## src/rtl/fir_pkg.sv

```systemverilog
// fir_pkg: shared constants, state encoding and index helper for the
// 61-tap FIR sequencer and its MAC unit.
//   NTAPS  number of taps (depth of coefficient and sample RAMs)
//   AW     RAM address width
//   DW     coefficient/sample width, signed Q1.15
//   ACC_W  accumulator width, signed
//   FRAC   fractional bits removed when rounding
package fir_pkg;

  localparam int NTAPS = 61;
  localparam int AW    = 6;
  localparam int DW    = 16;
  localparam int ACC_W = 32;
  localparam int FRAC  = 15;

  typedef enum logic [1:0] {
    IDLE  = 2'd0,
    ISSUE = 2'd1,
    DRAIN = 2'd2,
    HOLD  = 2'd3
  } state_t;

  // Circular decrement of a sample-RAM index: 0 wraps to NTAPS-1.
  function automatic logic [AW-1:0] dec_idx(input logic [AW-1:0] idx);
    if (idx == '0) return AW'(NTAPS - 1);
    return idx - AW'(1);
  endfunction

endpackage

```

## src/rtl/fir_mac_unit.sv

```systemverilog
// fir_mac_unit: pipelined multiply-accumulate with rounding to DW bits.
// Optional feature macro: FIR_SAT_EN (clamp instead of wrap on output).
// Ports:
//   clk      clock
//   rst      synchronous active-high reset (clears product and accumulator)
//   clr      clears the accumulator (asserted on the start handshake)
//   prod_en  loads the product register from coef*samp (RAM data valid)
//   acc_en   adds the registered product into the accumulator
//   coef     coefficient RAM read data, signed
//   samp     sample RAM read data, signed
//   result   rounded accumulator, signed DW bits
module fir_mac_unit
  import fir_pkg::*;
(
  input  logic                 clk,
  input  logic                 rst,
  input  logic                 clr,
  input  logic                 prod_en,
  input  logic                 acc_en,
  input  logic signed [DW-1:0] coef,
  input  logic signed [DW-1:0] samp,
  output logic        [DW-1:0] result
);

  logic signed [2*DW-1:0]  prod;
  logic signed [ACC_W-1:0] acc;

  always_ff @(posedge clk) begin
    if (rst) begin
      prod <= '0;
      acc  <= '0;
    end else begin
      if (prod_en) prod <= coef * samp;
      // The accumulator wraps modulo 2**ACC_W; no overflow detection.
      if (clr)         acc <= '0;
      else if (acc_en) acc <= acc + ACC_W'(prod);
    end
  end

  // Round half up: floor((acc + 2**(FRAC-1)) / 2**FRAC) equals
  // floor(acc / 2**FRAC) plus the bit just below the binary point.
`ifdef FIR_SAT_EN
  logic [ACC_W-FRAC:0] r;
  logic                ovf;
  assign r   = {acc[ACC_W-1], acc[ACC_W-1:FRAC]} + (ACC_W-FRAC+1)'(acc[FRAC-1]);
  // r fits in DW bits only when all bits from DW-1 upward equal the sign.
  assign ovf = (r[ACC_W-FRAC:DW-1] != {(ACC_W-FRAC-DW+2){r[ACC_W-FRAC]}});

  always_comb begin
    result = r[DW-1:0];
    if (ovf) result = r[ACC_W-FRAC] ? {1'b1, {(DW-1){1'b0}}} : {1'b0, {(DW-1){1'b1}}};
  end
`else
  assign result = acc[FRAC+DW-1:FRAC] + DW'(acc[FRAC-1]);
`endif

endmodule

```

## src/rtl/fir_tap_sequencer.sv

```systemverilog
// fir_tap_sequencer: walks the coefficient RAM forward and the circular sample
// RAM backward from the newest sample, feeds fir_mac_unit and holds one
// rounded result per start request.
// Optional feature macro: FIR_SAT_EN (saturating output, see fir_mac_unit).
// Ports:
//   S_AXI_ACLK    clock
//   S_AXI_ARESET  synchronous active-high reset
//   start_valid   request one filter output
//   start_ready   high only in IDLE
//   newest_idx    sample-RAM index of newest sample, captured at start
//   coef_addr     coefficient RAM read address
//   samp_addr     sample RAM read address
//   ram_rd_en     read enable for both RAMs (data back one cycle later)
//   coef_data     coefficient RAM read data
//   samp_data     sample RAM read data
//   result_valid  rounded result available
//   result_ready  consumer accepts result
//   result_data   rounded filter output
//   busy          high in every state except IDLE
//   idx_err       one-cycle pulse when newest_idx >= NTAPS at start
//   state_dbg     current FSM state (fir_pkg::state_t encoding)
//
// Handshakes: a transfer happens on a rising clock edge where valid and
// ready are both high. result_valid stays high and result_data stays stable
// until that edge; start_ready is high only in IDLE, so a start_valid
// presented while busy is simply not accepted and is not remembered.
module fir_tap_sequencer
  import fir_pkg::*;
(
  input  logic          S_AXI_ACLK,
  input  logic          S_AXI_ARESET,
  input  logic          start_valid,
  output logic          start_ready,
  input  logic [AW-1:0] newest_idx,
  output logic [AW-1:0] coef_addr,
  output logic [AW-1:0] samp_addr,
  output logic          ram_rd_en,
  input  logic [DW-1:0] coef_data,
  input  logic [DW-1:0] samp_data,
  output logic          result_valid,
  input  logic          result_ready,
  output logic [DW-1:0] result_data,
  output logic          busy,
  output logic          idx_err,
  output logic [1:0]    state_dbg
);

  state_t state;
  logic   drain_cnt;
  logic   en_d1;     // RAM data valid on coef_data/samp_data
  logic   en_d2;     // registered product valid
  logic   start_hs;

  assign start_hs  = start_valid && start_ready;
  assign state_dbg = state;

  always_ff @(posedge S_AXI_ACLK) begin
    if (S_AXI_ARESET) begin
      state        <= IDLE;
      start_ready  <= 1'b1;
      busy         <= 1'b0;
      idx_err      <= 1'b0;
      ram_rd_en    <= 1'b0;
      coef_addr    <= '0;
      samp_addr    <= '0;
      result_valid <= 1'b0;
      drain_cnt    <= 1'b0;
      en_d1        <= 1'b0;
      en_d2        <= 1'b0;
    end else begin
      idx_err <= 1'b0;
      en_d1   <= ram_rd_en;
      en_d2   <= en_d1;
      case (state)
        IDLE: begin
          if (start_hs) begin
            state       <= ISSUE;
            start_ready <= 1'b0;
            busy        <= 1'b1;
            ram_rd_en   <= 1'b1;
            coef_addr   <= '0;
            // An out-of-range newest index is treated as index 0.
            if (newest_idx >= AW'(NTAPS)) begin
              samp_addr <= '0;
              idx_err   <= 1'b1;
            end else begin
              samp_addr <= newest_idx;
            end
          end
        end
        ISSUE: begin
          if (coef_addr == AW'(NTAPS - 1)) begin
            state     <= DRAIN;
            ram_rd_en <= 1'b0;
            drain_cnt <= 1'b0;
          end else begin
            coef_addr <= coef_addr + AW'(1);
            samp_addr <= dec_idx(samp_addr);
          end
        end
        DRAIN: begin
          // Two cycles: last RAM read lands, then its product is accumulated.
          if (drain_cnt) begin
            state        <= HOLD;
            result_valid <= 1'b1;
          end else begin
            drain_cnt <= 1'b1;
          end
        end
        HOLD: begin
          if (result_ready) begin
            state        <= IDLE;
            result_valid <= 1'b0;
            busy         <= 1'b0;
            start_ready  <= 1'b1;
          end
        end
        default: state <= IDLE;
      endcase
    end
  end

  fir_mac_unit u_mac (
    .clk     (S_AXI_ACLK),
    .rst     (S_AXI_ARESET),
    .clr     (start_hs),
    .prod_en (en_d1),
    .acc_en  (en_d2),
    .coef    (coef_data),
    .samp    (samp_data),
    .result  (result_data)
  );

endmodule

```

## config.mk

```make
export PLATFORM = ihp-sg13g2
export DESIGN_NAME = fir_tap_sequencer
export DESIGN_NICKNAME = d
export VERILOG_FILES = /design/src/rtl/fir_pkg.sv /design/src/rtl/fir_mac_unit.sv /design/src/rtl/fir_tap_sequencer.sv
export SDC_FILE = /design/constraint.sdc
export NUM_CORES = 1
export LEC_CHECK = 0
export ABC_AREA = 1
export BUFFER_PORTS_ARGS = -buffer_cell sg13g2_buf_2
export CAP_MARGIN = 15
export CORE_MARGIN = 17
export CORE_UTILIZATION = 50
export DETAILED_ROUTE_END_ITERATION = 10
export GPL_ROUTABILITY_DRIVEN = 1
export PLACE_DENSITY_LB_ADDON = 0.2
export SYNTH_ARGS = -nofsm -noshare
export SYNTH_HDL_FRONTEND = slang
export SYNTH_SLANG_ARGS = --single-unit
```

## constraint.sdc

```tcl
create_clock -name S_AXI_ACLK -period 3 [get_ports S_AXI_ACLK]
set_clock_uncertainty 0.1 [all_clocks]
set_input_delay 0.15 -clock S_AXI_ACLK [delete_from_list [all_inputs] [get_ports S_AXI_ACLK]]
set_output_delay 0.15 -clock S_AXI_ACLK [all_outputs]
set_load 0.02 [all_outputs]
```

=== Word-level counts from Yosys, hierarchy flattened ===
Index checks and enable logic that the tools add are counted.

* Word-level logic and storage cells: 75
* Output and inout port bits: 35
* Input port bits: 42
* Flip-flop bits (word level): 86

* $add $sub $neg: 4
* Magnitude comparators: 1
* Muxes and demuxes: 30
* Equality and inequality tests: 9
* Multipliers: 1
* Reductions and logical operators: 15
* Bitwise logic cells: 2

{| class="wikitable"
|+ Operator list
! cell !! count
|-
| 6-bit two-way mux || 7
|-
| 32-bit adder || 1
|-
| 16-bit by 16-bit multiplier with 32-bit output || 1
|-
| 6-bit case mux with 2 select lines || 2
|-
| 16-bit by 1-bit adder with 16-bit output || 1
|-
| 3-bit AND reduction || 4
|-
| 1-bit two-way mux || 11
|-
| 2-bit inequality test, second input constant || 5
|-
| 1-bit case mux with 2 select lines || 5
|-
| 2-bit two-way mux || 4
|-
| 2-bit case mux with 4 select lines || 1
|-
| 2-bit nonzero test || 4
|-
| 6-bit by 1-bit adder with 6-bit output, second input constant || 1
|-
| 6-bit equality test, second input constant || 1
|-
| 6-bit greater-or-equal comparator, second input constant || 1
|-
| 6-bit logical NOT || 1
|-
| 6-bit by 1-bit subtractor with 6-bit output, second input constant || 1
|-
| 2-bit equality test, second input constant || 2
|-
| 4-bit AND reduction || 1
|-
| 3-bit OR reduction || 1
|-
| 2-bit by 1-bit equality test with 1-bit output, second input constant || 1
|-
| 2-bit logical NOT || 1
|-
| 1-bit NOT || 2
|-
| 2-bit AND reduction || 1
|-
| 2 further kinds || 2
|}

=== Longest topological paths before layout ===
Gate-level depths: netlist of the first run.

* Depth in word-level cells: 8
* Gate-level depth with buffers: 48
* Gate-level depth less buffers: 47

=== By module ===
Synthesis of the first run repeated with hierarchy kept, for this count alone.

* Cells, all modules: 2765
* Area total of the unflattened synthesis: 29840.8 µm²

{| class="wikitable"
|+ By module, submodules not included
! module !! cells each !! instances !! seq. area each (µm²) !! area an instance (µm²)
|-
| fir_mac_unit || 2602 || 1 || 3037.3 || 27603.7
|-
| fir_tap_sequencer || 163 || 1 || 1077.8 || 2237.1
|}

=== Worst setup path after synthesis of the first run ===
OpenSTA, ideal clock, no wires.

* Path kind: input-to-reg
* Start point: input port coef_data[1]
* End point: register u_mac.prod[29]
* Data required time: 2782 ps
* Setup time: 118 ps
* Slack: -299 ps
* Cell stages on the path: 34
* Arrival time: 3081 ps
* Buffers on the path: 2
* Path through: buf_16 > buf_8 > nand2_2 > xor2_1 > xor2_1 > xnor2_1 > xnor2_1 > xor2_1 > xor2_1 > xor2_1 > xor2_1 > xor2_1 > xor2_1 > xor2_1 > xnor2_1 > xor2_1 > nand2_2 > nand2_2 > nand3_1 > nand2_2 > nand3_1 > nand2_2 > nand3_1 > nand2_2 > nand2_2 > nand2_2 > nand2_2 > nand2_2 > nand2_2 > nand2_2 > nand2_2 > nand2_2 > nor2b_2 > nor2b_2

* Cells in the longest elaborated chain, start to end: 1

{| class="wikitable"
|+ Ends and longest elaborated chain
! what !! line !! RTL
|-
| start, declared || fir_tap_sequencer.sv:38 || <nowiki>input logic [DW-1:0] coef_data,</nowiki>
|-
| 16-bit by 16-bit multiplier with 32-bit output || fir_mac_unit.sv:33 || <nowiki>if (prod_en) prod <= coef * samp;</nowiki>
|-
| end signal, assigned || fir_mac_unit.sv:33 ||
|-
| end, declared || fir_mac_unit.sv:25 || <nowiki>logic signed [2*DW-1:0] prod;</nowiki>
|}

Every way passes these cells.
A chain may end at the register's enable or synchronous reset.

=== Worst setup path after layout of the first run ===
* Start point: register u_mac.acc[1]
* End point: register u_mac.acc[30]

* Cells in the longest elaborated chain, start to end: 1

{| class="wikitable"
|+ Ends and longest elaborated chain
! what !! line !! RTL
|-
| start, declared || fir_mac_unit.sv:26 || <nowiki>logic signed [ACC_W-1:0] acc;</nowiki>
|-
| start signal, assigned || fir_mac_unit.sv:36 || <nowiki>else if (acc_en) acc <= acc + ACC_W'(prod);</nowiki>
|-
| 32-bit adder || fir_mac_unit.sv:36 ||
|}

Every way passes these cells.

==> flow_summary_export.csv, run 1 <==
group,metric,value,unit
run_status,outcome,"finished with violations",
run_status,violations,"max-fanout violations, negative setup slack",
timing,final_hold_viol_count,0,
synthesis,synth-main-ff-cell,"sg13g2_dfrbpq_1",
clocking,cts_inserted_buffers,17,
floorplanning,core_area,57400,µm²
clocking,tritoncts,"done",
floorplanning,fp.dieW,275,µm
cells_and_area,layout.core_utilization,70.7,%
job,cap_viol_max_count,0,
synthesis,synth_top_cell_area_share,15.7,%
worst_setup_path,critPathMaxStageDelay,200,ps
timing,setup_viol,24,
grt,antenna_found_initial,0,
worst_setup_path,cp-startpoint,"u_mac.acc[1]",
clocking,cts_root_buf,"sg13g2_buf_8",
cells_and_area,multi_input_gate_area,22400,µm²
worst_setup_path,timing.critical_path.mode_cell,"sg13g2_nand2_2",
grt,grt_pass1_wl,115000,µm
floorplanning,die_y,275,µm
clocking,clock_tree.htree_level_count,4,
placement,placement.io_buffers,76,
drt,antenna_left,0,
synthesis,post_synth.cell_area_avg,11.0,µm²
synthesis,synthTopCellsByCount,"sg13g2_nand2_1 (529), sg13g2_xnor2_1 (316), sg13g2_inv_1 (261)",
clocking,cts.sink_count,84,
worst_setup_path,critical_path.endpoint_type,"flop",
grt,grt.total_usage,12.1,%
drt,drt_first_pass_iters,4,
timing,final.period_utilization,118,%
worst_setup_path,r2r_slack,-530,ps
synthesis,synth.largest_area_cell,"sg13g2_xnor2_1",
synthesis,synth_most_common_cell,"sg13g2_nand2_1",
drt,total_metal3_wirelength_after_detailed_routing,27400,µm
worst_setup_path,slowest_stage,"sg13g2_dfrbpq_2",
worst_setup_path,arrival,3600,ps
drt,vias,20500,
cells_and_area,sequential_cell_area,4120,µm²
floorplanning,boundaryPins,77,
cells_and_area,number_of_inserted_diodes,0,
synthesis,yosysSeqAreaShare,14.1,%
worst_setup_path,crit_reg_reg_endpoint,"u_mac.acc[30]",
synthesis,yosys_warnings,1,
timing,timing.fmax,0.283,GHz
timing,setup_slack,-533,ps
placement,gp_congestion,0.490,
cells_and_area,ratio_of_cells_with_drive_above_1_in_the_final_layout,10.7,%
drt,metal2_length,37900,µm
worst_setup_path,reg2reg_from,"u_mac.acc[1]",
cells_and_area,syn2layout_area_growth,39.3,%
grt,pin_count_of_the_biggest_net_entering_global_routing,17,
synthesis,mappedNetlistArea,29100,µm²
hold_path,hold_path.class,"in -> reg",
worst_setup_path,required,3070,ps
timing,tightest_slew,359,ps
drt,routed_wl,70700,µm
floorplanning,floorplan.tapcells,0,
timing,drv_fanout,1,
synthesis,yosys_register_bits,84,
timing,relSlewSlack,85.7,%
grt,first_global_vias,19900,
timing,min_period,3530,ps
synthesis,post_synth_main_area_contributors,"sg13g2_xnor2_1 (16%), sg13g2_dfrbpq_1 (14%), sg13g2_nand2_1 (13%)",
grt,grt_overflow_total,0,
timing,grt_setup_unrepaired,"true",
drt,wl_metal4,5390,µm
placement,post-dp-hpwl,52200,µm
floorplanning,area_enclosed_by_the_die_boundary,75800,µm²
drt,drt_iter0_drc,1201,
worst_setup_path,crit_fanout,3,
cells_and_area,num-nets-final,4002,
worst_setup_path,critical_setup_path_kind,"reg -> reg",
synthesis,number_of_distinct_standard_cells_referenced_by_the_synthesized_netlist,35,
worst_setup_path,start_kind,"flop",
worst_setup_path,depth_of_the_worst_register_to_register_path,39,
drt,wl_per_cell,17.8,µm
clocking,cts_buffer_depth,2,
floorplanning,initial_standard_cell_utilization_of_the_core,50.8,%
cells_and_area,layout.filler_cells,3003,
synthesis,synth_cells,2640,
drt,average_vias_per_placed_instance,5.15,
worst_setup_path,setup.worst_path.end,"u_mac.acc[30]",
drt,post-route-drc-count,0,
clocking,clk_transition_reported_paths,30,ps
floorplanning,placement_rows,63,
timing,timing.final.max_slew_violations,0,
clocking,worstSkewPairLatency,300,ps
[sequential cells by signal, summed over array words and instances (netlist names)]
register and count:
busy 1, state_dbg 2, u_mac.prod 31, u_mac.acc 31, result_valid 1, en_d1 1
samp_addr 6, start_ready 1, coef_addr 6, drain_cnt 1, en_d2 1, ram_rd_en 1
idx_err 1
[metrics by stage]
stage                     cell area, µm²  hold WS (ps)  setup TNS, ps  cells  setup slack, ps
after floorplan                    29800           179          -1410   2723             -293
after global placement             36300           182          -5310   3655             -584
after detailed placement           36300           183          -8440   3655             -731
after CTS                          39900          12.8          -3880   3994             -284
after global routing               40600          43.1         -15940   3970             -826
final                              40600          51.3          -8300   3970             -533
[how the worst min path moves through the flow]
| stage | cells past startpoint | from | slack (ps) | end |
|---|---|---|---|---|
| 6_report | 3 | result_ready | 50 | result_valid |
| 5_1_grt | 3 | result_ready | 40 | result_valid |
| 4_1_cts | 5 | newest_idx[1] | 10 | samp_addr[1] |
| 3_5_place_dp | 1 | ram_rd_en | 180 | en_d1 |
| 3_3_place_gp | 2 | busy | 180 | busy |
| 2_1_floorplan | 2 | drain_cnt | 180 | drain_cnt |
[cell type report]
cell class	instances	share of cell area (%)
Tie cell	84	1.50
Inverter	267	3.68
Sequential cell	84	10.2
Multi-Input combinational cell	2173	55.2
Clock inverter	12	0.161
Clock buffer	17	1.85
Timing Repair Buffer	1333	27.5
[worst max-delay path, delay by kind of cell (launching register included)]
family	cells	cell delay, ps
AOI/OAI and AO/OA	7	590
buffers and inverters	2	110
DFF	1	200
and+or+nand+nor	30	2380
[per-layer routing]
| metal | vias to the layer above | track usage (%) | share of wire [%] |
|---|---|---|---|
| Metal3 | 869 | 17.0 | 39 |
| Metal5 | - | 0 | 0.041 |
| Metal1 | 10900 | - | - |
| Metal4 | 20 | 1.87 | 7.6 |
| Metal2 | 8718 | 31.3 | 54 |
[cell usage in the layout (no fill, tap or decap), types with 2 or more instances in the layout]
cell / n
sg13g2_a21o_1: 63
sg13g2_a21oi_1: 186
sg13g2_a21oi_2: 31
sg13g2_a22oi_1: 25
sg13g2_and2_1: 71
sg13g2_and3_1: 2
sg13g2_buf_1: 1135
sg13g2_buf_16: 26
sg13g2_buf_2: 125
sg13g2_buf_4: 17
sg13g2_buf_8: 46
sg13g2_dfrbpq_1: 81
sg13g2_dfrbpq_2: 3
sg13g2_inv_1: 267
sg13g2_inv_2: 9
sg13g2_inv_4: 2
sg13g2_nand2_1: 468
sg13g2_nand2_2: 120
sg13g2_nand2b_1: 98
sg13g2_nand2b_2: 7
sg13g2_nand3_1: 95
sg13g2_nand3b_1: 6
sg13g2_nand4_1: 3
sg13g2_nor2_1: 212
sg13g2_nor2_2: 23
sg13g2_nor2b_1: 45
sg13g2_nor2b_2: 9
sg13g2_nor3_1: 25
sg13g2_nor3_2: 3
sg13g2_o21ai_1: 109
sg13g2_or2_1: 7
sg13g2_or2_2: 3
sg13g2_tiehi: 84
sg13g2_xnor2_1: 316
sg13g2_xor2_1: 243
[kinds of logic after synthesis]
group	Yosys count	synth area share, %
AND/OR/NAND/NOR	1198	33.3
XOR/XNOR	559	27.9
AO/OA/AOI/OAI	416	14.0
buffers and inverters	382	10.7
flip-flops	84	14.1
other	1	0.0249
[what timing repair did]
item / 4_1_cts / 5_1_grt
hold buffers: 1 / 0
setup endpoints to repair: 17 / 35
pin swaps: 125 / 170
hold endpoints to repair: 3 / 0
gates resized for setup: 97 / 143
setup buffers: 311 / 113
Power of run 1 is left out: the tool's default activity adds up to more than one toggle a clock period on the data nets, which glitch-free logic cannot reach.
==> run 2: changes to the inputs <==
--- a/config.mk
+++ b/config.mk
@@ -5,11 +5,11 @@
 export SDC_FILE = /design/constraint.sdc
 export NUM_CORES = 1
 export LEC_CHECK = 0
-export ABC_AREA = 1
+export ABC_AREA = 0
 export BUFFER_PORTS_ARGS = -buffer_cell sg13g2_buf_2
-export CAP_MARGIN = 15
+export CAP_MARGIN = 20
 export CORE_MARGIN = 17
-export CORE_UTILIZATION = 50
+export CORE_UTILIZATION = 30
 export DETAILED_ROUTE_END_ITERATION = 10
 export GPL_ROUTABILITY_DRIVEN = 1
 export PLACE_DENSITY_LB_ADDON = 0.2
==> flow_summary_export.csv, run 2 <==
group,metric,value,unit
clocking,cts.sink_count,84,
power_and_ir_drop,clock_power_share,7.0,%
synthesis,synth_top_cell_area_share,17.2,%
cells_and_area,mostFrequentLayoutCell,"sg13g2_buf_1",
cells_and_area,reg_top3,"u_mac.acc x31, u_mac.prod x31",
clocking,clk_transition_reported_paths,30,ps
synthesis,mappedNetlistArea,34500,µm²
cells_and_area,highest_count_cells_in_the_layout_ignoring_fill_and_taps,"sg13g2_buf_1 (1198), sg13g2_nand2_1 (463), sg13g2_xnor2_1 (409)",
floorplanning,placement_rows,89,
grt,grt_overflow_total,0,
power_and_ir_drop,p_int,9430,µW
worst_setup_path,critical_path.endpoint_type,"flop",
floorplanning,floorplan.tapcells,0,
power_and_ir_drop,cellLeakagePower,4.42,µW
synthesis,synth-main-ff-cell,"sg13g2_dfrbpq_1",
synthesis,synthTopCellsByCount,"sg13g2_nand2_1 (495), sg13g2_xnor2_1 (409), sg13g2_o21ai_1 (298)",
job,cap_viol_max_count,0,
clocking,cts_inserted_buffers,17,
worst_setup_path,crit_fanout,8,
timing,setup_viol,23,
grt,grt_pass1_wl,135000,µm
placement,gp_congestion,0.462,
placement,post-dp-hpwl,69000,µm
clocking,clock_tree.htree_level_count,4,
power_and_ir_drop,power.share.switching,46.0,%
power_and_ir_drop,power.combinational.fraction,83.2,%
placement,placed_cells,4180,
floorplanning,fp.dieW,373,µm
timing,final.period_utilization,143,%
worst_setup_path,critical_setup_path_kind,"in -> reg",
synthesis,post_synth_main_area_contributors,"sg13g2_xnor2_1 (17%), sg13g2_dfrbpq_1 (12%), sg13g2_nand2_1 (10%)",
synthesis,number_of_distinct_standard_cells_referenced_by_the_synthesized_netlist,35,
synthesis,post_synth.cell_area_avg,11.1,µm²
floorplanning,area_enclosed_by_the_die_boundary,139000,µm²
floorplanning,core_area,114000,µm²
worst_setup_path,slowest_stage,"sg13g2_or4_1",
grt,pin_count_of_the_biggest_net_entering_global_routing,17,
drt,drt_first_pass_iters,4,
power_and_ir_drop,portion_of_total_power_attributed_to_sequential_cells,9.9,%
synthesis,yosysSeqAreaShare,11.9,%
drt,vias,22900,
cells_and_area,num-nets-final,4457,
timing,min_period,4280,ps
timing,setup_slack,-1280,ps
drt,post-route-drc-count,0,
grt,grt.total_usage,7.77,%
worst_setup_path,arrival,4280,ps
drt,drt_iter0_drc,961,
grt,antenna_found_initial,0,
cells_and_area,syn2layout_area_growth,33.0,%
timing,timing.final.max_slew_violations,0,
worst_setup_path,start_kind,"input pin",
grt,first_global_vias,23200,
cells_and_area,ratio_of_cells_with_drive_above_1_in_the_final_layout,9.56,%
cells_and_area,final_cells,4425,
power_and_ir_drop,switchingPower,8050,µW
cells_and_area,number_of_inserted_diodes,0,
synthesis,synth.largest_area_cell,"sg13g2_xnor2_1",
timing,drv_fanout,1,
timing,relSlewSlack,89.2,%
timing,grt_setup_unrepaired,"true",
drt,antenna_left,0,
hold_path,hold_path.class,"in -> reg",
synthesis,synth_cells,3121,
power_and_ir_drop,power_density,381,nW/µm²
drt,routed_wl,83600,µm
clocking,tritoncts,"done",
run_status,outcome,"finished with violations",
run_status,violations,"max-fanout violations, negative setup slack",
timing,setup_tns,-14350,ps
worst_setup_path,critPathMaxStageDelay,210,ps
floorplanning,die_y,373,µm
synthesis,yosys_warnings,1,
timing,tightest_slew,270,ps
worst_setup_path,timing.critical_path.mode_cell,"sg13g2_o21ai_1",
placement,placement.io_buffers,76,
timing,timing.fmax,0.234,GHz
clocking,cts_buffer_depth,2,
drt,wl_per_cell,18.9,µm
clocking,worstSkewPairLatency,220,ps
timing,final_hold_viol_count,0,
floorplanning,initial_standard_cell_utilization_of_the_core,30.3,%
clocking,cts_root_buf,"sg13g2_buf_16",
power_and_ir_drop,vdd_ir_drop_max,20200,µV
drt,average_vias_per_placed_instance,5.17,
synthesis,synth_most_common_cell,"sg13g2_nand2_1",
worst_setup_path,required,3000,ps
synthesis,yosys_register_bits,84,
cells_and_area,layout.core_utilization,40.3,%
floorplanning,boundaryPins,77,
run 2: cell count changes in the layout (fill, tap and decap cells not counted), moves of 73 or more:
cell	delta
sg13g2_buf_2	+84
sg13g2_inv_1	-155
sg13g2_nand2_2	-78
sg13g2_o21ai_1	+189
sg13g2_or2_1	+73
sg13g2_xnor2_1	+93
run 2: per-stage QoR:
stage	total power, µW	setup WS (ps)	area [µm²]	hold slack, ps
after floorplan	10700	-1010	35400	175
after global placement	14800	-1540	42400	192
after detailed placement	14800	-1570	42400	198
after CTS	16900	-1120	45500	39.0
after global routing	19500	-1600	45900	49.7
final	17500	-1280	45900	72.9
run 2: per-layer routing:
metal | share of wire [%] | global-route usage, % | vias to the layer above | wire [µm]
Metal4 | 2.0 | 0.102 | 0 | 1680
Metal2 | 51 | 17.8 | 9796 | 42800
Metal5 | 0 | 0 | - | 0
Metal3 | 47 | 13.6 | 259 | 39100
Metal1 | - | - | 12800 | -
run 2: kinds of logic after synthesis:
group	synth area share (%)
AOI/OAI and AO/OA	19.7
xor gates and xnor gates	25.1
buffers and inverters	10.2
DFF	11.9
muxes	0.841
other	0.0210
and+or+nand+nor	32.2
run 2: worst max-delay path, delay by kind of cell:
kind | cells | cell delay, ps
buffers and inverters | 6 | 640
muxes | 1 | 120
xor gates and xnor gates | 5 | 700
AOI/OAI and AO/OA | 15 | 1660
and+or+nand+nor | 8 | 1010
run 2: final timing paths:
kind                       from             end  slack, ps  depth (start not counted)
setup / recovery   samp_data[7]  u_mac.prod[30]      -1280                         35
hold / removal    newest_idx[0]    samp_addr[0]         70                          3
setup reg to reg  u_mac.prod[1]   u_mac.acc[30]       -690                         32
hold reg to reg            busy            busy        200                          2
run 2: cell type report:
type / count / area (µm²)
Fill cell: 7741 / 68100
Multi-Input combinational cell: 2637 / 27400
Timing Repair Buffer: 1490 / 12500
Sequential cell: 84 / 4120
Clock buffer: 17 / 771
Tie cell: 84 / 610
Inverter: 101 / 552
Clock inverter: 12 / 65.3
run 2: what timing repair did:
| action | 4_1_cts | 5_1_grt |
|---|---|---|
| endpoints found under the setup margin | 23 | 33 |
| hold endpoints to repair | 4 | 0 |
| resized for setup | 100 | 103 |
| hold buffers | 1 | 0 |
| pin swaps | 119 | 184 |
| setup buffers | 221 | 77 |
run 2: power by group through the flow:
stage / logic [µW] / clock network (µW) / registers, µW
floorplan: 9000 / 0 / 1720
global placement: 13000 / 0 / 1740
detailed placement: 13100 / 0 / 1740
CTS: 13900 / 1250 / 1720
global route: 16400 / 1300 / 1730
finish: 14500 / 1220 / 1720
No activity file was read; power rests on OpenSTA's default activity.
==> run 3: changes to the inputs <==
--- a/config.mk
+++ b/config.mk
@@ -13,6 +13,7 @@
 export DETAILED_ROUTE_END_ITERATION = 10
 export GPL_ROUTABILITY_DRIVEN = 1
 export PLACE_DENSITY_LB_ADDON = 0.2
+export SKIP_LAST_GASP = 1
 export SYNTH_ARGS = -nofsm -noshare
 export SYNTH_HDL_FRONTEND = slang
 export SYNTH_SLANG_ARGS = --single-unit
==> flow_summary_export.csv, run 3 (synthesis results as in run 2) <==
group,metric,value,unit
run_status,outcome,"finished with violations",
run_status,violations,"max-fanout violations, negative setup slack",
clocking,clock_tree.htree_level_count,4,
hold_path,min_from,"newest_idx[0]",
timing,relSlewSlack,89.3,%
power_and_ir_drop,power.combinational.fraction,83.5,%
worst_setup_path,arrival,4220,ps
drt,total_metal3_wirelength_after_detailed_routing,39200,µm
worst_setup_path,required,3000,ps
grt,grt_overflow_total,0,
timing,drv_fanout,1,
grt,pin_count_of_the_biggest_net_entering_global_routing,17,
floorplanning,placement_rows,89,
clocking,cts_buffer_depth,2,
timing,min_period,4220,ps
floorplanning,fp.dieW,373,µm
worst_setup_path,depth_of_the_worst_register_to_register_path,32,
grt,grt.total_usage,7.77,%
power_and_ir_drop,cellLeakagePower,4.41,µW
job,cap_viol_max_count,0,
worst_setup_path,start_kind,"input pin",
cells_and_area,mostFrequentLayoutCell,"sg13g2_buf_1",
timing,final.period_utilization,141,%
drt,average_vias_per_placed_instance,5.18,
floorplanning,core_area,114000,µm²
placement,pre_cts_ws,-1570,ps
timing,grt_setup_unrepaired,"true",
power_and_ir_drop,vdd_ir_drop_max,25900,µV
cells_and_area,reg_top3,"u_mac.acc x31, u_mac.prod x31",
hold_path,hold-path-endpoint,"samp_addr[0]",
clocking,cts.sink_count,84,
hold_path,hold_path.class,"in -> reg",
clocking,cts_inserted_buffers,17,
cells_and_area,syn2layout_area_growth,33.6,%
grt,antenna_found_initial,0,
drt,vias,23000,
placement,placement.io_buffers,76,
timing,timing.fmax,0.237,GHz
drt,wl_metal4,1920,µm
timing,setup_viol,24,
worst_setup_path,slowest_stage,"sg13g2_or4_1",
power_and_ir_drop,clock_power_share,6.9,%
power_and_ir_drop,power_density,386,nW/µm²
floorplanning,floorplan.tapcells,0,
drt,post-route-drc-count,0,
placement,gp_congestion,0.462,
worst_setup_path,critical_path.endpoint_type,"flop",
timing,setup_slack,-1220,ps
worst_setup_path,reg2reg_from,"u_mac.prod[1]",
worst_setup_path,crit_fanout,8,
grt,grt_pass1_wl,135000,µm
clocking,tritoncts,"done",
worst_setup_path,crit_reg_reg_endpoint,"u_mac.acc[30]",
drt,highest-signal-layer,"Metal4",
worst_setup_path,timing.critical_path.mode_cell,"sg13g2_o21ai_1",
power_and_ir_drop,switchingPower,8160,µW
timing,tightest_slew,268,ps
placement,post-dp-hpwl,69000,µm
hold_path,min_delay_path_depth,3,
timing,timing.final.max_slew_violations,0,
timing,whs,72.8,ps
timing,final_hold_viol_count,0,
grt,first_global_vias,23200,
floorplanning,initial_standard_cell_utilization_of_the_core,30.3,%
drt,wl_per_cell,18.9,µm
floorplanning,boundaryPins,77,
cells_and_area,number_of_inserted_diodes,0,
worst_setup_path,critPathMaxStageDelay,210,ps
floorplanning,die_y,373,µm
cells_and_area,highest_count_cells_in_the_layout_ignoring_fill_and_taps,"sg13g2_buf_1 (1219), sg13g2_nand2_1 (463), sg13g2_xnor2_1 (409)",
drt,drt_first_pass_iters,5,
drt,metal2_length,42900,µm
drt,antenna_left,0,
worst_setup_path,r2r_slack,-760,ps
cells_and_area,num-nets-final,4481,
power_and_ir_drop,portion_of_total_power_attributed_to_sequential_cells,9.7,%
cells_and_area,ratio_of_cells_with_drive_above_1_in_the_final_layout,9.51,%
clocking,cts_root_buf,"sg13g2_buf_16",
power_and_ir_drop,power.share.switching,45.8,%
power_and_ir_drop,p_int,9650,µW
drt,drt_iter0_drc,995,
floorplanning,area_enclosed_by_the_die_boundary,139000,µm²
clocking,worstSkewPairLatency,220,ps
drt,routed_wl,84000,µm
worst_setup_path,critical_setup_path_kind,"in -> reg",
clocking,clk_transition_reported_paths,30,ps
run 3: area by class of cell:
| type | count | area [µm²] |
|---|---|---|
| multi-input cells | 2637 | 27300 |
| fillers | 7720 | 67900 |
| clock inverters | 12 | 65.3 |
| inverters | 101 | 550 |
| repair buffers | 1514 | 12700 |
| clock buffers | 17 | 771 |
| tie cells | 84 | 610 |
| flip-flops and latches | 84 | 4120 |
run 3: what timing repair did:
action | CTS | global route
hold buffers | 1 | 0
gates cloned | 0 | 0
hold endpoints to repair | 4 | 0
pin swaps | 117 | 214
setup buffers | 221 | 108
resized for setup | 96 | 111
endpoints found under the setup margin | 23 | 33
run 3: metrics by stage:
step                TNS (ps)  cells  power, µW  instance area (µm²)  util [%]
CTS                   -14100   4430      16800                45400      39.8
detailed placement    -19590   4180      14800                42400      37.2
global placement      -18620   4179      14800                42400      37.2
global route          -23130   4449      19800                46100      40.5
finish                -15210   4449      17800                46100      40.5
floorplan              -9480   3204      10700                35400         -
run 3: worst max-delay path by stage:
| stage | start | end | slack [ps] | cells after the start |
|---|---|---|---|---|
| after floorplan | coef_data[3] | u_mac.prod[30] | -1010 | 36 |
| after global routing | samp_data[8] | u_mac.prod[29] | -1590 | 36 |
| final | coef_data[4] | u_mac.prod[30] | -1220 | 34 |
| after global placement | samp_data[3] | u_mac.prod[29] | -1540 | 34 |
| after detailed placement | samp_data[2] | u_mac.prod[30] | -1570 | 34 |
| after CTS | samp_data[8] | u_mac.prod[29] | -1120 | 36 |
run 3: worst max-delay path, delay by kind of cell:
| kind | cells | cell delay [ps] |
|---|---|---|
| AOI/OAI and AO/OA | 17 | 1890 |
| xor gates and xnor gates | 5 | 690 |
| buffers and inverters | 5 | 560 |
| muxes | 1 | 120 |
| and+or+nand+nor | 6 | 810 |
run 3: routing by layer:
metal	global-route usage [%]	vias to the layer above
Metal1	-	12900
Metal2	17.8	9854
Metal3	13.6	311
Metal4	0.0873	0
Metal5	0	-
run 3: power groups by stage:
stage | logic [µW] | registers [µW] | clock network [µW]
3_3_place_gp | 13000 | 1740 | 0
6_report | 14900 | 1720 | 1220
2_1_floorplan | 9000 | 1720 | 0
5_1_grt | 16800 | 1730 | 1300
3_5_place_dp | 13100 | 1740 | 0
4_1_cts | 13900 | 1720 | 1250
